### src/rtl/wb_spi_dac_if.sv
// Wishbone pipelined bus bundle for the SPI DAC transmitter.
// Signal names keep the slave-side i_/o_ direction prefixes.
interface wb_spi_dac_if #(
   parameter int WB_ADDR_WIDTH = 2
);
   logic                     i_wb_cyc;
   logic                     i_wb_stb;
   logic                     o_wb_stall;
   logic                     o_wb_ack;
   logic                     i_wb_we;
   logic [WB_ADDR_WIDTH-1:0] i_wb_addr;
   logic [31:0]              i_wb_data;
   logic [3:0]               i_wb_sel;
   logic [31:0]              o_wb_data;

   modport master (
      output i_wb_cyc, i_wb_stb, i_wb_we, i_wb_addr, i_wb_data, i_wb_sel,
      input  o_wb_stall, o_wb_ack, o_wb_data
   );

   modport slave (
      input  i_wb_cyc, i_wb_stb, i_wb_we, i_wb_addr, i_wb_data, i_wb_sel,
      output o_wb_stall, o_wb_ack, o_wb_data
   );
endinterface

### src/rtl/wb_spi_dac.sv
// Wishbone slave that buffers one 24-bit DAC word and shifts it out as a
// SYNC_n/SCLK/MOSI frame at a programmable SCLK rate.
module wb_spi_dac #(
   parameter int WB_ADDR_WIDTH   = 2,
   parameter int DEFAULT_DIV     = 10,
   parameter int GAP_HALFPERIODS = 6
) (
   input  logic        i_clk,
   input  logic        i_rst_n,
   wb_spi_dac_if.slave wb,
   output logic        o_spi_sclk,
   output logic        o_spi_mosi,
   output logic        o_spi_sync_n
);
   localparam int GAP_W = (GAP_HALFPERIODS > 1) ? $clog2(GAP_HALFPERIODS) : 1;

   typedef enum logic [1:0] {IDLE, SHIFT, GAP} state_e;

   state_e             state_q, state_d;
   logic               pending_q, pending_d;
   logic [23:0]        data_q, data_d;
   logic [23:0]        shift_q, shift_d;
   logic [7:0]         clkdiv_q, clkdiv_d;
   logic [7:0]         div_q, div_d;
   logic [7:0]         cnt_q, cnt_d;
   logic [4:0]         bits_q, bits_d;
   logic [GAP_W-1:0]   gap_q, gap_d;
   logic               sclk_q, sclk_d;
   logic               mosi_q, mosi_d;
   logic               sync_n_q, sync_n_d;
   logic               ack_q, ack_d;
   logic [31:0]        rdata_q, rdata_d;

   logic [WB_ADDR_WIDTH-1:0] addr;
   logic [1:0]               reg_sel;
   logic                     load;
   logic                     tick;
   logic                     accept;
   logic                     wr_data;
   logic                     unused_bits;

   assign addr    = wb.i_wb_addr;
   assign reg_sel = addr[1:0];
   assign load    = (state_q == IDLE) && pending_q;
   assign tick    = (cnt_q == div_q);
   assign accept  = wb.i_wb_cyc & wb.i_wb_stb & ~wb.o_wb_stall;
   assign wr_data = accept & wb.i_wb_we & (reg_sel == 2'd0);

   // A DATA write only waits when the buffer is full and not draining this cycle.
   assign wb.o_wb_stall = wb.i_wb_stb & wb.i_wb_we & (reg_sel == 2'd0) & pending_q & ~load;
   assign wb.o_wb_ack   = ack_q;
   assign wb.o_wb_data  = rdata_q;
   assign o_spi_sclk    = sclk_q;
   assign o_spi_mosi    = mosi_q;
   assign o_spi_sync_n  = sync_n_q;

   assign unused_bits = &{1'b0, wb.i_wb_sel, wb.i_wb_data[31:24], addr};

   // Register file and bus response.
   always_comb begin
      // NOTE: every always_comb output gets a default first so no latch is inferred.
      ack_d    = accept;
      rdata_d  = rdata_q;
      data_d   = data_q;
      clkdiv_d = clkdiv_q;
      if (accept && wb.i_wb_we) begin
         case (reg_sel)
            2'd0:    data_d   = wb.i_wb_data[23:0];
            2'd2:    clkdiv_d = wb.i_wb_data[7:0];
            default: ;
         endcase
      end
      if (accept) begin
         case (reg_sel)
            2'd0:    rdata_d = {8'h00, data_q};
            2'd1:    rdata_d = {30'd0, pending_q, state_q != IDLE};
            2'd2:    rdata_d = {24'd0, clkdiv_q};
            default: rdata_d = 32'd0;
         endcase
      end
   end

   // Frame state machine.
   always_comb begin
      state_d   = state_q;
      pending_d = (pending_q & ~load) | wr_data;
      shift_d   = shift_q;
      div_d     = div_q;
      cnt_d     = cnt_q;
      bits_d    = bits_q;
      gap_d     = gap_q;
      sclk_d    = sclk_q;
      mosi_d    = mosi_q;
      sync_n_d  = sync_n_q;
      case (state_q)
         IDLE: begin
            if (pending_q) begin
               state_d  = SHIFT;
               shift_d  = data_q;
               div_d    = clkdiv_q;
               sync_n_d = 1'b0;
               mosi_d   = data_q[23];
               sclk_d   = 1'b1;
               bits_d   = 5'd24;
               cnt_d    = 8'd0;
            end
         end
         SHIFT: begin
            cnt_d = tick ? 8'd0 : cnt_q + 8'd1;
            if (tick) begin
               if (sclk_q) begin
                  sclk_d = 1'b0;
                  bits_d = bits_q - 5'd1;
               end else begin
                  sclk_d = 1'b1;
                  if (bits_q != 5'd0) begin
                     shift_d = {shift_q[22:0], 1'b0};
                     mosi_d  = shift_q[22];
                  end else begin
                     state_d  = GAP;
                     sync_n_d = 1'b1;
                     mosi_d   = 1'b0;
                     gap_d    = '0;
                  end
               end
            end
         end
         GAP: begin
            sclk_d = 1'b1;
            cnt_d  = tick ? 8'd0 : cnt_q + 8'd1;
            if (tick) begin
               if (gap_q == GAP_W'(GAP_HALFPERIODS - 1)) state_d = IDLE;
               else                                      gap_d   = gap_q + GAP_W'(1);
            end
         end
         default: state_d = IDLE;
      endcase
   end

   always_ff @(posedge i_clk or negedge i_rst_n) begin
      if (!i_rst_n) begin
         state_q   <= IDLE;
         pending_q <= 1'b0;
         data_q    <= '0;
         shift_q   <= '0;
         clkdiv_q  <= 8'(DEFAULT_DIV);
         div_q     <= 8'(DEFAULT_DIV);
         cnt_q     <= '0;
         bits_q    <= '0;
         gap_q     <= '0;
         sclk_q    <= 1'b1;
         mosi_q    <= 1'b0;
         sync_n_q  <= 1'b1;
         ack_q     <= 1'b0;
         rdata_q   <= '0;
      end else begin
         // NOTE: state flops use non-blocking assignment so every flop samples pre-edge values.
         state_q   <= state_d;
         pending_q <= pending_d;
         data_q    <= data_d;
         shift_q   <= shift_d;
         clkdiv_q  <= clkdiv_d;
         div_q     <= div_d;
         cnt_q     <= cnt_d;
         bits_q    <= bits_d;
         gap_q     <= gap_d;
         sclk_q    <= sclk_d;
         mosi_q    <= mosi_d;
         sync_n_q  <= sync_n_d;
         ack_q     <= ack_d;
         rdata_q   <= rdata_d;
      end
   end
endmodule

### src/flat_wrapper.sv
// flat-port wrapper written by rule: the top's interface ports become plain ports
module wb_spi_dac_flat 
#(
   parameter int WB_ADDR_WIDTH   = 2,
   parameter int DEFAULT_DIV     = 10,
   parameter int GAP_HALFPERIODS = 6
)
  (i_clk, i_rst_n, o_spi_sclk, o_spi_mosi, o_spi_sync_n, wb_i_wb_cyc, wb_i_wb_stb, wb_i_wb_we, wb_i_wb_addr, wb_i_wb_data, wb_i_wb_sel, wb_o_wb_stall, wb_o_wb_ack, wb_o_wb_data);
  wb_spi_dac_if #(.WB_ADDR_WIDTH(WB_ADDR_WIDTH)) wb_i ();
  input  logic i_clk;
  input  logic i_rst_n;
  output logic o_spi_sclk;
  output logic o_spi_mosi;
  output logic o_spi_sync_n;
  input wire logic [$bits(wb_i.i_wb_cyc)-1:0] wb_i_wb_cyc;
  input wire logic [$bits(wb_i.i_wb_stb)-1:0] wb_i_wb_stb;
  input wire logic [$bits(wb_i.i_wb_we)-1:0] wb_i_wb_we;
  input wire logic [$bits(wb_i.i_wb_addr)-1:0] wb_i_wb_addr;
  input wire logic [$bits(wb_i.i_wb_data)-1:0] wb_i_wb_data;
  input wire logic [$bits(wb_i.i_wb_sel)-1:0] wb_i_wb_sel;
  output wire logic [$bits(wb_i.o_wb_stall)-1:0] wb_o_wb_stall;
  output wire logic [$bits(wb_i.o_wb_ack)-1:0] wb_o_wb_ack;
  output wire logic [$bits(wb_i.o_wb_data)-1:0] wb_o_wb_data;
  assign wb_i.i_wb_cyc = wb_i_wb_cyc;
  assign wb_i.i_wb_stb = wb_i_wb_stb;
  assign wb_i.i_wb_we = wb_i_wb_we;
  assign wb_i.i_wb_addr = wb_i_wb_addr;
  assign wb_i.i_wb_data = wb_i_wb_data;
  assign wb_i.i_wb_sel = wb_i_wb_sel;
  assign wb_o_wb_stall = wb_i.o_wb_stall;
  assign wb_o_wb_ack = wb_i.o_wb_ack;
  assign wb_o_wb_data = wb_i.o_wb_data;
  wb_spi_dac #(.WB_ADDR_WIDTH(WB_ADDR_WIDTH), .DEFAULT_DIV(DEFAULT_DIV), .GAP_HALFPERIODS(GAP_HALFPERIODS)) u_core (.i_clk(i_clk), .i_rst_n(i_rst_n), .wb(wb_i), .o_spi_sclk(o_spi_sclk), .o_spi_mosi(o_spi_mosi), .o_spi_sync_n(o_spi_sync_n));
endmodule
### config.mk
export PLATFORM = asap7
export DESIGN_NAME = wb_spi_dac_flat
export DESIGN_NICKNAME = d
export VERILOG_FILES = /design/src/rtl/wb_spi_dac_if.sv /design/src/rtl/wb_spi_dac.sv /design/src/flat_wrapper.sv
export SDC_FILE = /design/constraint.sdc
export NUM_CORES = 1
export LEC_CHECK = 0
export BUFFER_PORTS_ARGS = -buffer_cell BUFx4_ASAP7_75t_R
export CORE_ASPECT_RATIO = 1.4
export CORE_MARGIN = 1
export CORE_UTILIZATION = 59
export CORNER = BC
export CTS_CLUSTER_SIZE = 20
export DETAILED_ROUTE_END_ITERATION = 8
export GPL_TIMING_DRIVEN = 0
export PLACE_DENSITY = 0.8
export SLEW_MARGIN = 20
export SYNTH_ARGS = -nofsm -noshare
export SYNTH_HDL_FRONTEND = slang
export SYNTH_SLANG_ARGS = --single-unit
### constraint.sdc
# times in ps, capacitances in fF
create_clock -name i_clk -period 215 [get_ports i_clk]
set_input_delay 21.5 -clock i_clk [delete_from_list [all_inputs] [get_ports i_clk]]
set_output_delay 21.5 -clock i_clk [all_outputs]
set_load 5 [all_outputs]
* Word-level counts from Yosys, hierarchy flattened
Index checks and enable logic that the tools add are counted.
** Word-level totals
- Flip-flop bits (word level) :: 118
- Input bits :: 43
** Cells by class
- Mux-type cells :: 40
- $add $sub $neg :: 3
- Bitwise gates (word level) :: 12
- Reductions and logical operators :: 22
- Equal/unequal tests :: 15
** Operator list (count)
- $mux 23 :: 4
- $pmux 24 s3 :: 1
- $pmux 23 s2 :: 1
- $mux 8 :: 2
- $pmux 8 s2 :: 1
- $mux 3 :: 5
- $mux 5 :: 3
- $mux 2 :: 6
- $ne 2x1->1 const B :: 6
- $reduce_and 6->1 :: 2
- $mux 1 :: 11
- $pmux 5 s2 :: 1
- $reduce_and 5->1 :: 2
- $and 1x1->1 :: 9
- $add 8x1->8 const B :: 1
- $eq 8x8->1 :: 1
- $reduce_and 2->1 :: 4
- $reduce_and 4->1 :: 2
- $reduce_bool 2->1 :: 4
- $ne 2x2->1 const B :: 3
- $pmux 2 s3 :: 1
- $pmux 3 s2 :: 1
- $reduce_bool 5->1 :: 1
- $sub 5x1->5 const B :: 1
- 13 further kinds :: 19

* Depth between registers and ports, before layout
Gate-level depths: netlist of the first run.
- Word-level depth :: 9
- Depth in mapped cells :: 8
- Mapped depth without buffers :: 6

* Least setup slack after synthesis of the first run
Ideal clock, no wire load.
- Kind :: register to register
- Start point :: register u_core.cnt_q[1]
- End point :: register u_core.shift_q[0]
- Library setup time :: 15.3 ps
- Data arrival time :: 188.3 ps
- Path buffers :: 1
- Cell stages (with the launch flop) :: 7
- Clock period less this slack :: 203.6 ps
- Setup slack :: 11.4 ps
- Cells stage by stage :: DFFASRHQNx1 XOR2x2 OR4x1 OA31x2 BUFx6f OR4x1 OAI21x1
** Between the ends
- Longest elaborated chain between the ends :: 3
** Ends and longest elaborated chain
- from (decl) :: line wb_spi_dac.sv:25 : logic [7:0] cnt_q, cnt_d;
- from (signal assigned) :: line wb_spi_dac.sv:164 : cnt_q <= cnt_d;
- $eq 8x8->1 :: line wb_spi_dac.sv:45 : assign tick = (cnt_q == div_q);
- $ne 2x1->1 (no line)
- $reduce_and 5->1 (no line)
- to (signal assigned) :: line wb_spi_dac.sv:161 : shift_q <= shift_d;
- to (decl) :: line wb_spi_dac.sv:22 : logic [23:0] shift_q, shift_d;
No other way between the ends.
A chain may end at the register's enable or synchronous reset.

* Worst setup path in the final report of the first run
- Start point :: register u_core.state_q[0]
- End point :: register u_core.cnt_q[6]
** Between the ends
- Longest elaborated chain between the ends :: 4
- Elaborated cells between the ends (all ways) :: 8
** Ends and longest elaborated chain
- from (decl) :: line wb_spi_dac.sv:19 : state_e state_q, state_d;
- from (signal assigned) :: line wb_spi_dac.sv:158 : state_q <= state_d;
- $eq 2x1->1 / $eq 2x2->1 (equally long branches) :: line wb_spi_dac.sv:95 : case (state_q)
- $reduce_or 2->1 (no line)
- $reduce_bool 2->1 (no line)
- $reduce_and 2->1 (no line)
Several ways; a longest one is shown, not always the timed one.

==> metrics.yaml, run 1 <==
grt-ovfl-total: 0
drive_gt1_share_pct: 33.5
rsz0062_at_grt: "yes"
powerDensity_nw_per_um2: 30300
p_leak_nw: 54.1
cts_buffers: 9
finalNonFillerCells: 948
num_rows: 51
cts_buffer_depth: 2
grt_pass1_wl_um: 2800
dr.first_iter.drc_count: 143
yosys_warnings: 1
fin_crit_sh_pct: 101
status: "finished with violations"
relSlewSlack_pct: 69.7
post-synth-top-area-cell: "DFFASRHQNx1"
worstSetupStartpointType: "flop"
fmax_mhz: 4610
finClkSkew_ps: 4.19
drt_first_pass_iters: 4
r2r_cells: 6
critPathMaxFanout: 10
cp.required_ps: 252
synthTopCellsByArea: "DFFASRHQNx1 50%, AO21x1 7.3%, OAI21x1 6.3%"
portBuffers: 58
finalInstanceArea_um2: 107
violations: "setup timing"
grt_usage_pct: 11.0
cts-root-buf: "BUFx4"
tightest_slew_ps: 97.1
worstSetupPathType: "flop to flop"
ys_seq_elements: 110
avgSynthCellArea_um2: 0.147
n_antenna_cell: 0
fin_util_pct: 77.5
drv_slew: 0
multi_input_area_um2: 36.6
arrival_ps: 254
timing.hold.ws_ps: 4.45
path_clk_slew_ps: 23
grt_max_degree: 111
fp.dieArea_um2: 195
start_util_pct: 60.7
wl_um: 1790
dpl-instance-area_um2: 97.9
nNetsFinal: 884
cts_tree: "done"
fin_crit_ps: 217
core_um2: 138
yosysSeqAreaShare_pct: 49.7
hpwlAfterDp_um: 1250
vias: 6339
die-width_um: 12.1
drv_cap: 0
cp-startpoint: "u_core.state_q[0]$_DFFE_PN0P_"
first_global_vias: 5885
h-tree-depth: 3
pre_cts_ws_ps: -2.83
clock_latency_ps: 51
area_growth_pct: 27.8
async_flop_share_pct: 100
synth_cell_type_count: 33
dp.cells: 846
die_y_um: 16.1
synth_cells: 570
rr_startpoint: "u_core.state_q[0]$_DFFE_PN0P_"
avgViaCountPerCell: 6.69
fill_cells: 669
hp-class: "primary input to asynchronous set/reset pin"
ant_nets: 0
worst_slack_ps: -1.98
peakVddDrop_mv: 13.9
pin_count: 80
place.gp.congestion: 0.551
setup_violations: 1
netlist_area_um2: 83.9
wl_per_cell_um: 1.88
cp-end-kind: "flop"
synth-main-ff-cell: "DFFASRHQNx1"
regToRegSetupSlack_ps: -2
hold_viol: 0
seq_area_um2: 41.7
reg2reg_to: "u_core.cnt_q[6]$_DFFE_PN0P_"
drc: 0
cts_sinks: 110
synth_top_area_share_pct: 49.7
-- flip-flops by register name, indices dropped and copies added, names as in the netlist, 2 cells and up --
| name | cells |
|---|---|
| u_core.bits_q | 5 |
| u_core.clkdiv_q | 8 |
| u_core.cnt_q | 8 |
| u_core.data_q | 24 |
| u_core.div_q | 8 |
| u_core.gap_q | 3 |
| u_core.shift_q | 23 |
| u_core.state_q | 2 |
| u_core.wb.o_wb_data | 24 |
-- kinds of logic (layout without fill, tap and decap cells) --
logic type,after synthesis,count (layout),share of synthesized area [%]
other,2,118,0.104
xor gates and xnor gates,18,18,3.46
DFF,110,110,49.7
buffers and inverters,90,250,6.64
and+or+nand+nor,194,194,20.7
AOI/OAI and AO/OA,156,156,19.4
-- placed cells by master, fill, tap and decap left out, types with 12 or more instances in the layout --
cell and instances:
INVx1 43, OR3x1 56, BUFx2 85, AOI21x1 12, OA21x2 15, AO21x1 70
DFFASRHQNx1 110, AND2x2 23, NOR2x1 28, TIEHIx1 110, AND3x1 35, BUFx3 36
OAI21x1 45, NAND2x1 23, BUFx4 66
-- layout make-up --
class | count | area share (%)
sequential | 110 | 38.9
buffer | 44 | 3.56
tie | 118 | 4.81
multi-input combinational | 368 | 34.1
tap | 102 | 2.77
clock buffer | 11 | 1.24
inverter | 46 | 1.94
clock inverter | 5 | 0.639
timing repair buffer | 144 | 12.0
-- worst max path at each step --
stage	endpoint	slack [ps]	depth (start not counted)
finish	u_core.cnt_q[6]$_DFFE_PN0P_	-2	6
detailed placement	u_core.shift_q[20]$_DFFE_PN0P_	-3	6
global route	u_core.cnt_q[6]$_DFFE_PN0P_	-5	6
global placement	u_core.shift_q[0]$_DFFE_PN0P_	-2	6
CTS	wb_o_wb_stall	-2	5
floorplan	u_core.shift_q[0]$_DFFE_PN0P_	11	6
-- Yosys cell counts, types with 4 or more instances --
| cell type | n |
|---|---|
| AND2x2 | 23 |
| AND3x1 | 35 |
| AND4x1 | 6 |
| AND5x1 | 4 |
| AO21x1 | 70 |
| AOI21x1 | 12 |
| BUFx2 | 32 |
| BUFx3 | 10 |
| DFFASRHQNx1 | 110 |
| INVx1 | 43 |
| NAND2x1 | 23 |
| NOR2x1 | 28 |
| OA211x2 | 7 |
| OA21x2 | 15 |
| OAI21x1 | 45 |
| OR2x2 | 9 |
| OR3x1 | 56 |
| OR4x1 | 7 |
| XNOR2x2 | 8 |
| XOR2x2 | 9 |
-- worst max-delay path, stage by stage (launching register included) --
cell	delay (ps)
DFFASRHQNx1	55
INVx1	21
BUFx2	27
AND2x2	27
OA22x2	27
AND5x1	32
AO21x1	13
-- stage by stage --
| stage | total power [W] | TNS, ps |
|---|---|---|
| 6_report | 0.00325 | -1.98 |
| 3_3_place_gp | 0.00263 | -32.6 |
| 2_1_floorplan | 0.00242 | 0 |
| 3_5_place_dp | 0.00265 | -44.5 |
| 4_1_cts | 0.00314 | -2.39 |
| 5_1_grt | 0.00334 | -10.8 |
-- layer usage --
layer / global-route usage (%) / routed length (um)
M2: 22.6 / 561
M6: 0 / 0
M3: 25.2 / 1010
M7: 0 / 0
M4: 1.76 / 151
M5: 3.67 / 64
-- power breakdown --
group	switching, W	internal (W)	total (W)
clock network	0.000270	0.000171	0.000441
registers	0.000292	0.00111	0.00140
logic	0.000610	0.000799	0.00141
total	0.00117	0.00208	0.00325
-- repair_timing --
item | 4_1_cts | 5_1_grt
pin swaps | 2 | 5
gates resized for setup | 5 | 10
hold buffers | 51 | 4
setup endpoints to repair | 25 | 37
endpoints found under the hold margin | 34 | 48
setup buffers | 8 | 20
gates cloned | 0 | 2
Power figures use the tool's default switching activity.
==> inputs of run 2 (changes only) <==
--- a/config.mk
+++ b/config.mk
@@ -14,6 +14,7 @@
 export DETAILED_ROUTE_END_ITERATION = 8
 export GPL_TIMING_DRIVEN = 0
 export PLACE_DENSITY = 0.8
+export REMOVE_ABC_BUFFERS = 1
 export SLEW_MARGIN = 20
 export SYNTH_ARGS = -nofsm -noshare
 export SYNTH_HDL_FRONTEND = slang
==> run 2 against run 1 <==
Effect of this change:
- the flow still finishes with violations (setup timing)
- via count shrank 0.50%
- sequential power is essentially flat
- global-route usage shrank 0.20 points
- cell count shrank 3.3%
- critical path depth is the same
- total power shrank 0.37%
- sequential share of layout area grew 0.39 points
- maximum frequency shrank 1.9%
- utilization shrank 0.77 points
==> metrics.yaml, run 2 (same netlist as run 1, synthesis figures left out) <==
status: "finished with violations"
violations: "setup timing"
hold_depth: 3
worstSetupStartpointType: "flop"
drv_cap: 0
powerDensity_nw_per_um2: 30500
cp_top_family: "flip-flops"
arrival_ps: 258
grt_usage_pct: 10.8
final.setup.tns_ps: -6.22
peakVddDrop_mv: 12.3
hold_viol: 0
fmax_mhz: 4520
dp.cells: 803
slowest_delay_ps: 55
grt-ovfl-total: 0
clock_latency_ps: 51
area_growth_pct: 26.5
crit_chain: "BUFx3 > INVx6 > AO21x2 > OR4x1 > XOR2x2 > AND2x2"
hp-class: "primary input to flop"
fin_crit_ps: 221
finalNonFillerCells: 917
core_um2: 138
drt_first_pass_iters: 3
place.gp.congestion: 0.533
tightest_slew_ps: 106
r2r_cells: 6
whs_endpoint: "u_core.wb.o_wb_data[1]$_DFFE_PN0P_"
cts_tree: "done"
worstSetupPathType: "flop to flop"
finalInstanceArea_um2: 106
setup_violations: 1
wl_um: 1760
start_util_pct: 60.7
reg2reg_to: "u_core.cnt_q[3]$_DFFE_PN0P_"
m3_usage_pct: 24.4
path_clk_slew_ps: 23
hpwlAfterDp_um: 1080
dr.first_iter.drc_count: 180
cts_buffers: 9
drc: 0
ant_nets: 0
avgViaCountPerCell: 6.88
grt_max_degree: 111
grt_pass1_wl_um: 2780
nNetsFinal: 853
drive_gt1_share_pct: 31.7
timing.hold.ws_ps: 3.84
cts_sinks: 110
h-tree-depth: 3
cp.required_ps: 252
die-width_um: 12.1
grt_busiest_layer: "M3"
wl_per_cell_um: 1.91
path_buf_inv: 2
use_m4_pct: 1.98
n_antenna_cell: 0
rsz0062_at_grt: "yes"
mostFrequentLayoutCells: "110 x DFFASRHQNx1, 110 x TIEHIx1, 68 x AO21x1"
slowest_stage: "DFFASRHQNx1"
p_leak_nw: 53.2
finClkSkew_ps: 4.00
regToRegSetupSlack_ps: -6
rr_startpoint: "u_core.state_q[1]$_DFFE_PN0P_"
vias: 6307
worst_slack_ps: -6.22
cp-end-kind: "flop"
pin_count: 80
fp.dieArea_um2: 195
first_global_vias: 5832
fin_util_pct: 76.7
cts-root-buf: "BUFx4"
die_y_um: 16.1
fin_crit_sh_pct: 103
num_rows: 51
critPathMaxFanout: 29
grt.m2_usage_pct: 21.9
drv_slew: 0
cts_buffer_depth: 2
hold_path.startpoint: "wb_i_wb_addr[1]"
relSlewSlack_pct: 66.8
dpl-instance-area_um2: 94.5
portBuffers: 59
[run 2: cell count changes in the layout (fill, tap and decap cells not counted), sizes merged]
cell	before	now
NOR2	29	31
NAND2	23	24
OA31	2	3
BUF	199	164
[run 2: worst max path at each step]
| stage | to | start | cells past startpoint |
|---|---|---|---|
| 2_1_floorplan | u_core.pending_q$_DFF_PN0_ | u_core.state_q[1]$_DFFE_PN0P_ | 4 |
| 3_3_place_gp | u_core.bits_q[3]$_DFFE_PN0P_ | u_core.state_q[0]$_DFFE_PN0P_ | 5 |
| 3_5_place_dp | u_core.bits_q[3]$_DFFE_PN0P_ | u_core.state_q[0]$_DFFE_PN0P_ | 5 |
| 4_1_cts | u_core.shift_q[22]$_DFFE_PN0P_ | u_core.cnt_q[2]$_DFFE_PN0P_ | 7 |
| 5_1_grt | u_core.cnt_q[3]$_DFFE_PN0P_ | u_core.state_q[1]$_DFFE_PN0P_ | 6 |
| 6_report | u_core.cnt_q[3]$_DFFE_PN0P_ | u_core.state_q[1]$_DFFE_PN0P_ | 6 |
[run 2: power by group]
group	switching [W]	leakage, nW	internal [W]
registers	0.000292	12.4	0.00111
logic	0.000624	39.4	0.000784
clock network	0.000270	1.36	0.000161
total	0.00119	53.2	0.00206
[run 2: layer usage]
metal / routed length (um) / vias up
M1: - / 2294
M7: 0 / -
M4: 166 / 69
M3: 984 / 450
M6: 0 / 0
M2: 536 / 3494
M5: 69 / 0
[run 2: metrics by stage]
| stage | total power [W] | worst slack, ps |
|---|---|---|
| after global routing | 0.00333 | -11.3 |
| after floorplan | 0.00237 | -108 |
| after CTS | 0.00314 | 0.0767 |
| after global placement | 0.00256 | -158 |
| after detailed placement | 0.00260 | -156 |
| final | 0.00324 | -6.22 |
[run 2: repair_timing]
action,CTS,global route
pin swaps,4,10
cloned,3,1
gates resized for setup,16,14
setup buffers,24,15
hold buffers,49,4
setup endpoints to repair,103,59
endpoints found under the hold margin,38,58
[run 2: final cells by class]
class	instances	area (um2)
clock inverters	5	0.685
tie cells	118	5.16
clock buffers	11	1.27
flip-flops and latches	110	41.7
repair buffers	153	14.4
multi-input cells	372	37.6
well taps	102	2.97
fillers	668	32.2
inverters	46	2.32
[run 2: worst reg2reg max path: cells and delay by family (launching register included)]
kind,cells,stage delay [ps]
AOI/OAI and AO/OA,1,42
xor gates and xnor gates,1,26
buffers and inverters,2,39
DFF,1,55
and+or+nand+nor,2,47
==> inputs of run 3 (changes only) <==
==> constraint.sdc (replaced) <==
# times in ps, capacitances in fF
create_clock -name i_clk -period 215 [get_ports i_clk]
set_input_delay 53.75 -clock i_clk [delete_from_list [all_inputs] [get_ports i_clk]]
set_output_delay 53.75 -clock i_clk [all_outputs]
set_load 5 [all_outputs]
==> run 3 against run 2 <==
Effect of this change:
- the run still ends with setup timing unresolved
- maximum frequency down 6.5%
- non-clock buffer count fell by 47
- critical endpoint is now wb_o_wb_stall
- critical path type is now flop to primary output
- total power decreased by 0.24%
- die area is the same
==> metrics.yaml, run 3 (same netlist as run 1, synthesis figures left out) <==
powerDensity_nw_per_um2: 31500
worst_slack_ps: -21.6
fin_crit_sh_pct: 110
drv_cap: 0
p_leak_nw: 51.3
path_clk_slew_ps: 24
drt_first_pass_iters: 4
peakVddDrop_mv: 12.2
finClkSkew_ps: 4.09
rsz0062_at_grt: "yes"
nNetsFinal: 806
cts-root-buf: "BUFx4"
slowest_delay_ps: 45
drive_gt1_share_pct: 27.3
grt_max_degree: 111
worstSetupStartpointType: "flop"
n_antenna_cell: 0
grt_pass1_wl_um: 2690
arrival_ps: 183
cp-end-kind: "primary output"
die-width_um: 12.1
cts_sinks: 110
wl_per_cell_um: 1.97
die_y_um: 16.1
clock_latency_ps: 51
portBuffers: 59
hold_viol: 0
finalNonFillerCells: 870
cp.required_ps: 161
fill_cells: 681
relSlewSlack_pct: 67.1
cts_tree: "done"
cp-startpoint: "u_core.state_q[0]$_DFFE_PN0P_"
start_util_pct: 60.7
status: "finished with violations"
vias: 6155
wl_um: 1710
tightest_slew_ps: 105
dr.first_iter.drc_count: 152
grt-ovfl-total: 0
pin_count: 80
fin_crit_ps: 237
drv_slew: 0
dp.cells: 803
num_rows: 51
crit_chain: "BUFx3 > AOI21x1 > AND4x1 > AND2x2 > BUFx6f"
h-tree-depth: 3
violations: "setup timing"
hp-class: "primary input to asynchronous set/reset pin"
setup_violations: 6
place.gp.congestion: 0.533
core_um2: 138
hpwlAfterDp_um: 1080
area_growth_pct: 22.3
critPathMaxFanout: 3
mostFrequentLayoutCells: "110 x DFFASRHQNx1, 110 x TIEHIx1, 69 x AO21x1"
dpl-instance-area_um2: 94.5
r2r_cells: 7
finalInstanceArea_um2: 103
worstSetupPathType: "flop to primary output"
fp.dieArea_um2: 195
cts_hold_buffers: 0
ant_nets: 0
rr_startpoint: "u_core.state_q[0]$_DFFE_PN0P_"
setup.worst_path.end: "wb_o_wb_stall"
fmax_mhz: 4230
timing.hold.ws_ps: 16.2
total_power_w: 0.00323
regToRegSetupSlack_ps: -18
avgViaCountPerCell: 7.07
first_global_vias: 5568
reg2reg_to: "u_core.wb.o_wb_data[0]$_DFFE_PN0P_"
cts_buffers: 9
drc: 0
cts_buffer_depth: 2
slowest_stage: "DFFASRHQNx1"
grt_usage_pct: 10.5
[run 3: critical path: cells and delay by family, from the launching register on]
kind	cells	cell delay (ps)
AOI/OAI and AO/OA	1	11
buffers and inverters	2	31
DFF	1	45
and+or+nand+nor	2	44
[run 3: cell type report]
cell class                 count  area (um2)  area share [%]
tap                          102        2.97            2.90
sequential                   110        41.7            40.6
timing repair buffer         106        11.1            10.8
inverter                      46        2.25            2.19
clock buffer                  11        1.27            1.24
clock inverter                 5       0.685           0.668
multi-input combinational    372        37.5            36.6
tie                          118        5.16            5.03
[run 3: power breakdown]
part	internal, W	switching (W)	leakage (nW)
Sequential	0.00111	0.000289	12.4
Combinational	0.000779	0.000623	37.5
Clock	0.000161	0.000271	1.36
[run 3: metrics by stage]
step	TNS, ps	setup WS, ps	util, %
after floorplan	-7155	-108	-
after global placement	-11961	-158	68.3
after detailed placement	-10394	-156	68.4
after CTS	-48.0	-21.2	72.2
after global routing	-100	-27.7	74.2
final	-67.1	-21.6	74.2
[run 3: how the worst min path moves through the flow]
stage | start | cells past startpoint | end | slack (ps)
detailed placement | u_core.shift_q[16]$_DFFE_PN0P_ | 1 | u_core.shift_q[16]$_DFFE_PN0P_ | 38
floorplan | i_rst_n | 0 | u_core.clkdiv_q[1]$_DFFE_PN1P_ | 28
finish | i_rst_n | 2 | u_core.cnt_q[4]$_DFFE_PN0P_ | 16
CTS | wb_i_wb_data[14] | 2 | u_core.data_q[14]$_DFFE_PN0P_ | 17
global placement | u_core.shift_q[14]$_DFFE_PN0P_ | 1 | u_core.shift_q[14]$_DFFE_PN0P_ | 37
global route | wb_i_wb_data[17] | 2 | u_core.data_q[17]$_DFFE_PN0P_ | 15
[run 3: layer usage]
| metal | up-vias | wire length (um) | GRT usage, % |
|---|---|---|---|
| M7 | - | 0 | 0 |
| M6 | 0 | 0 | 0 |
| M2 | 3471 | 524 | 21.4 |
| M3 | 414 | 956 | 23.5 |
| M5 | 0 | 67 | 3.92 |
| M1 | 2202 | - | - |
| M4 | 68 | 164 | 1.98 |
[run 3: what timing repair did]
item / 4_1_cts / 5_1_grt
pin swaps: 6 / 9
resized for setup: 16 / 9
cloned: 3 / 1
endpoints found under the setup margin: 104 / 55
setup buffers: 25 / 20
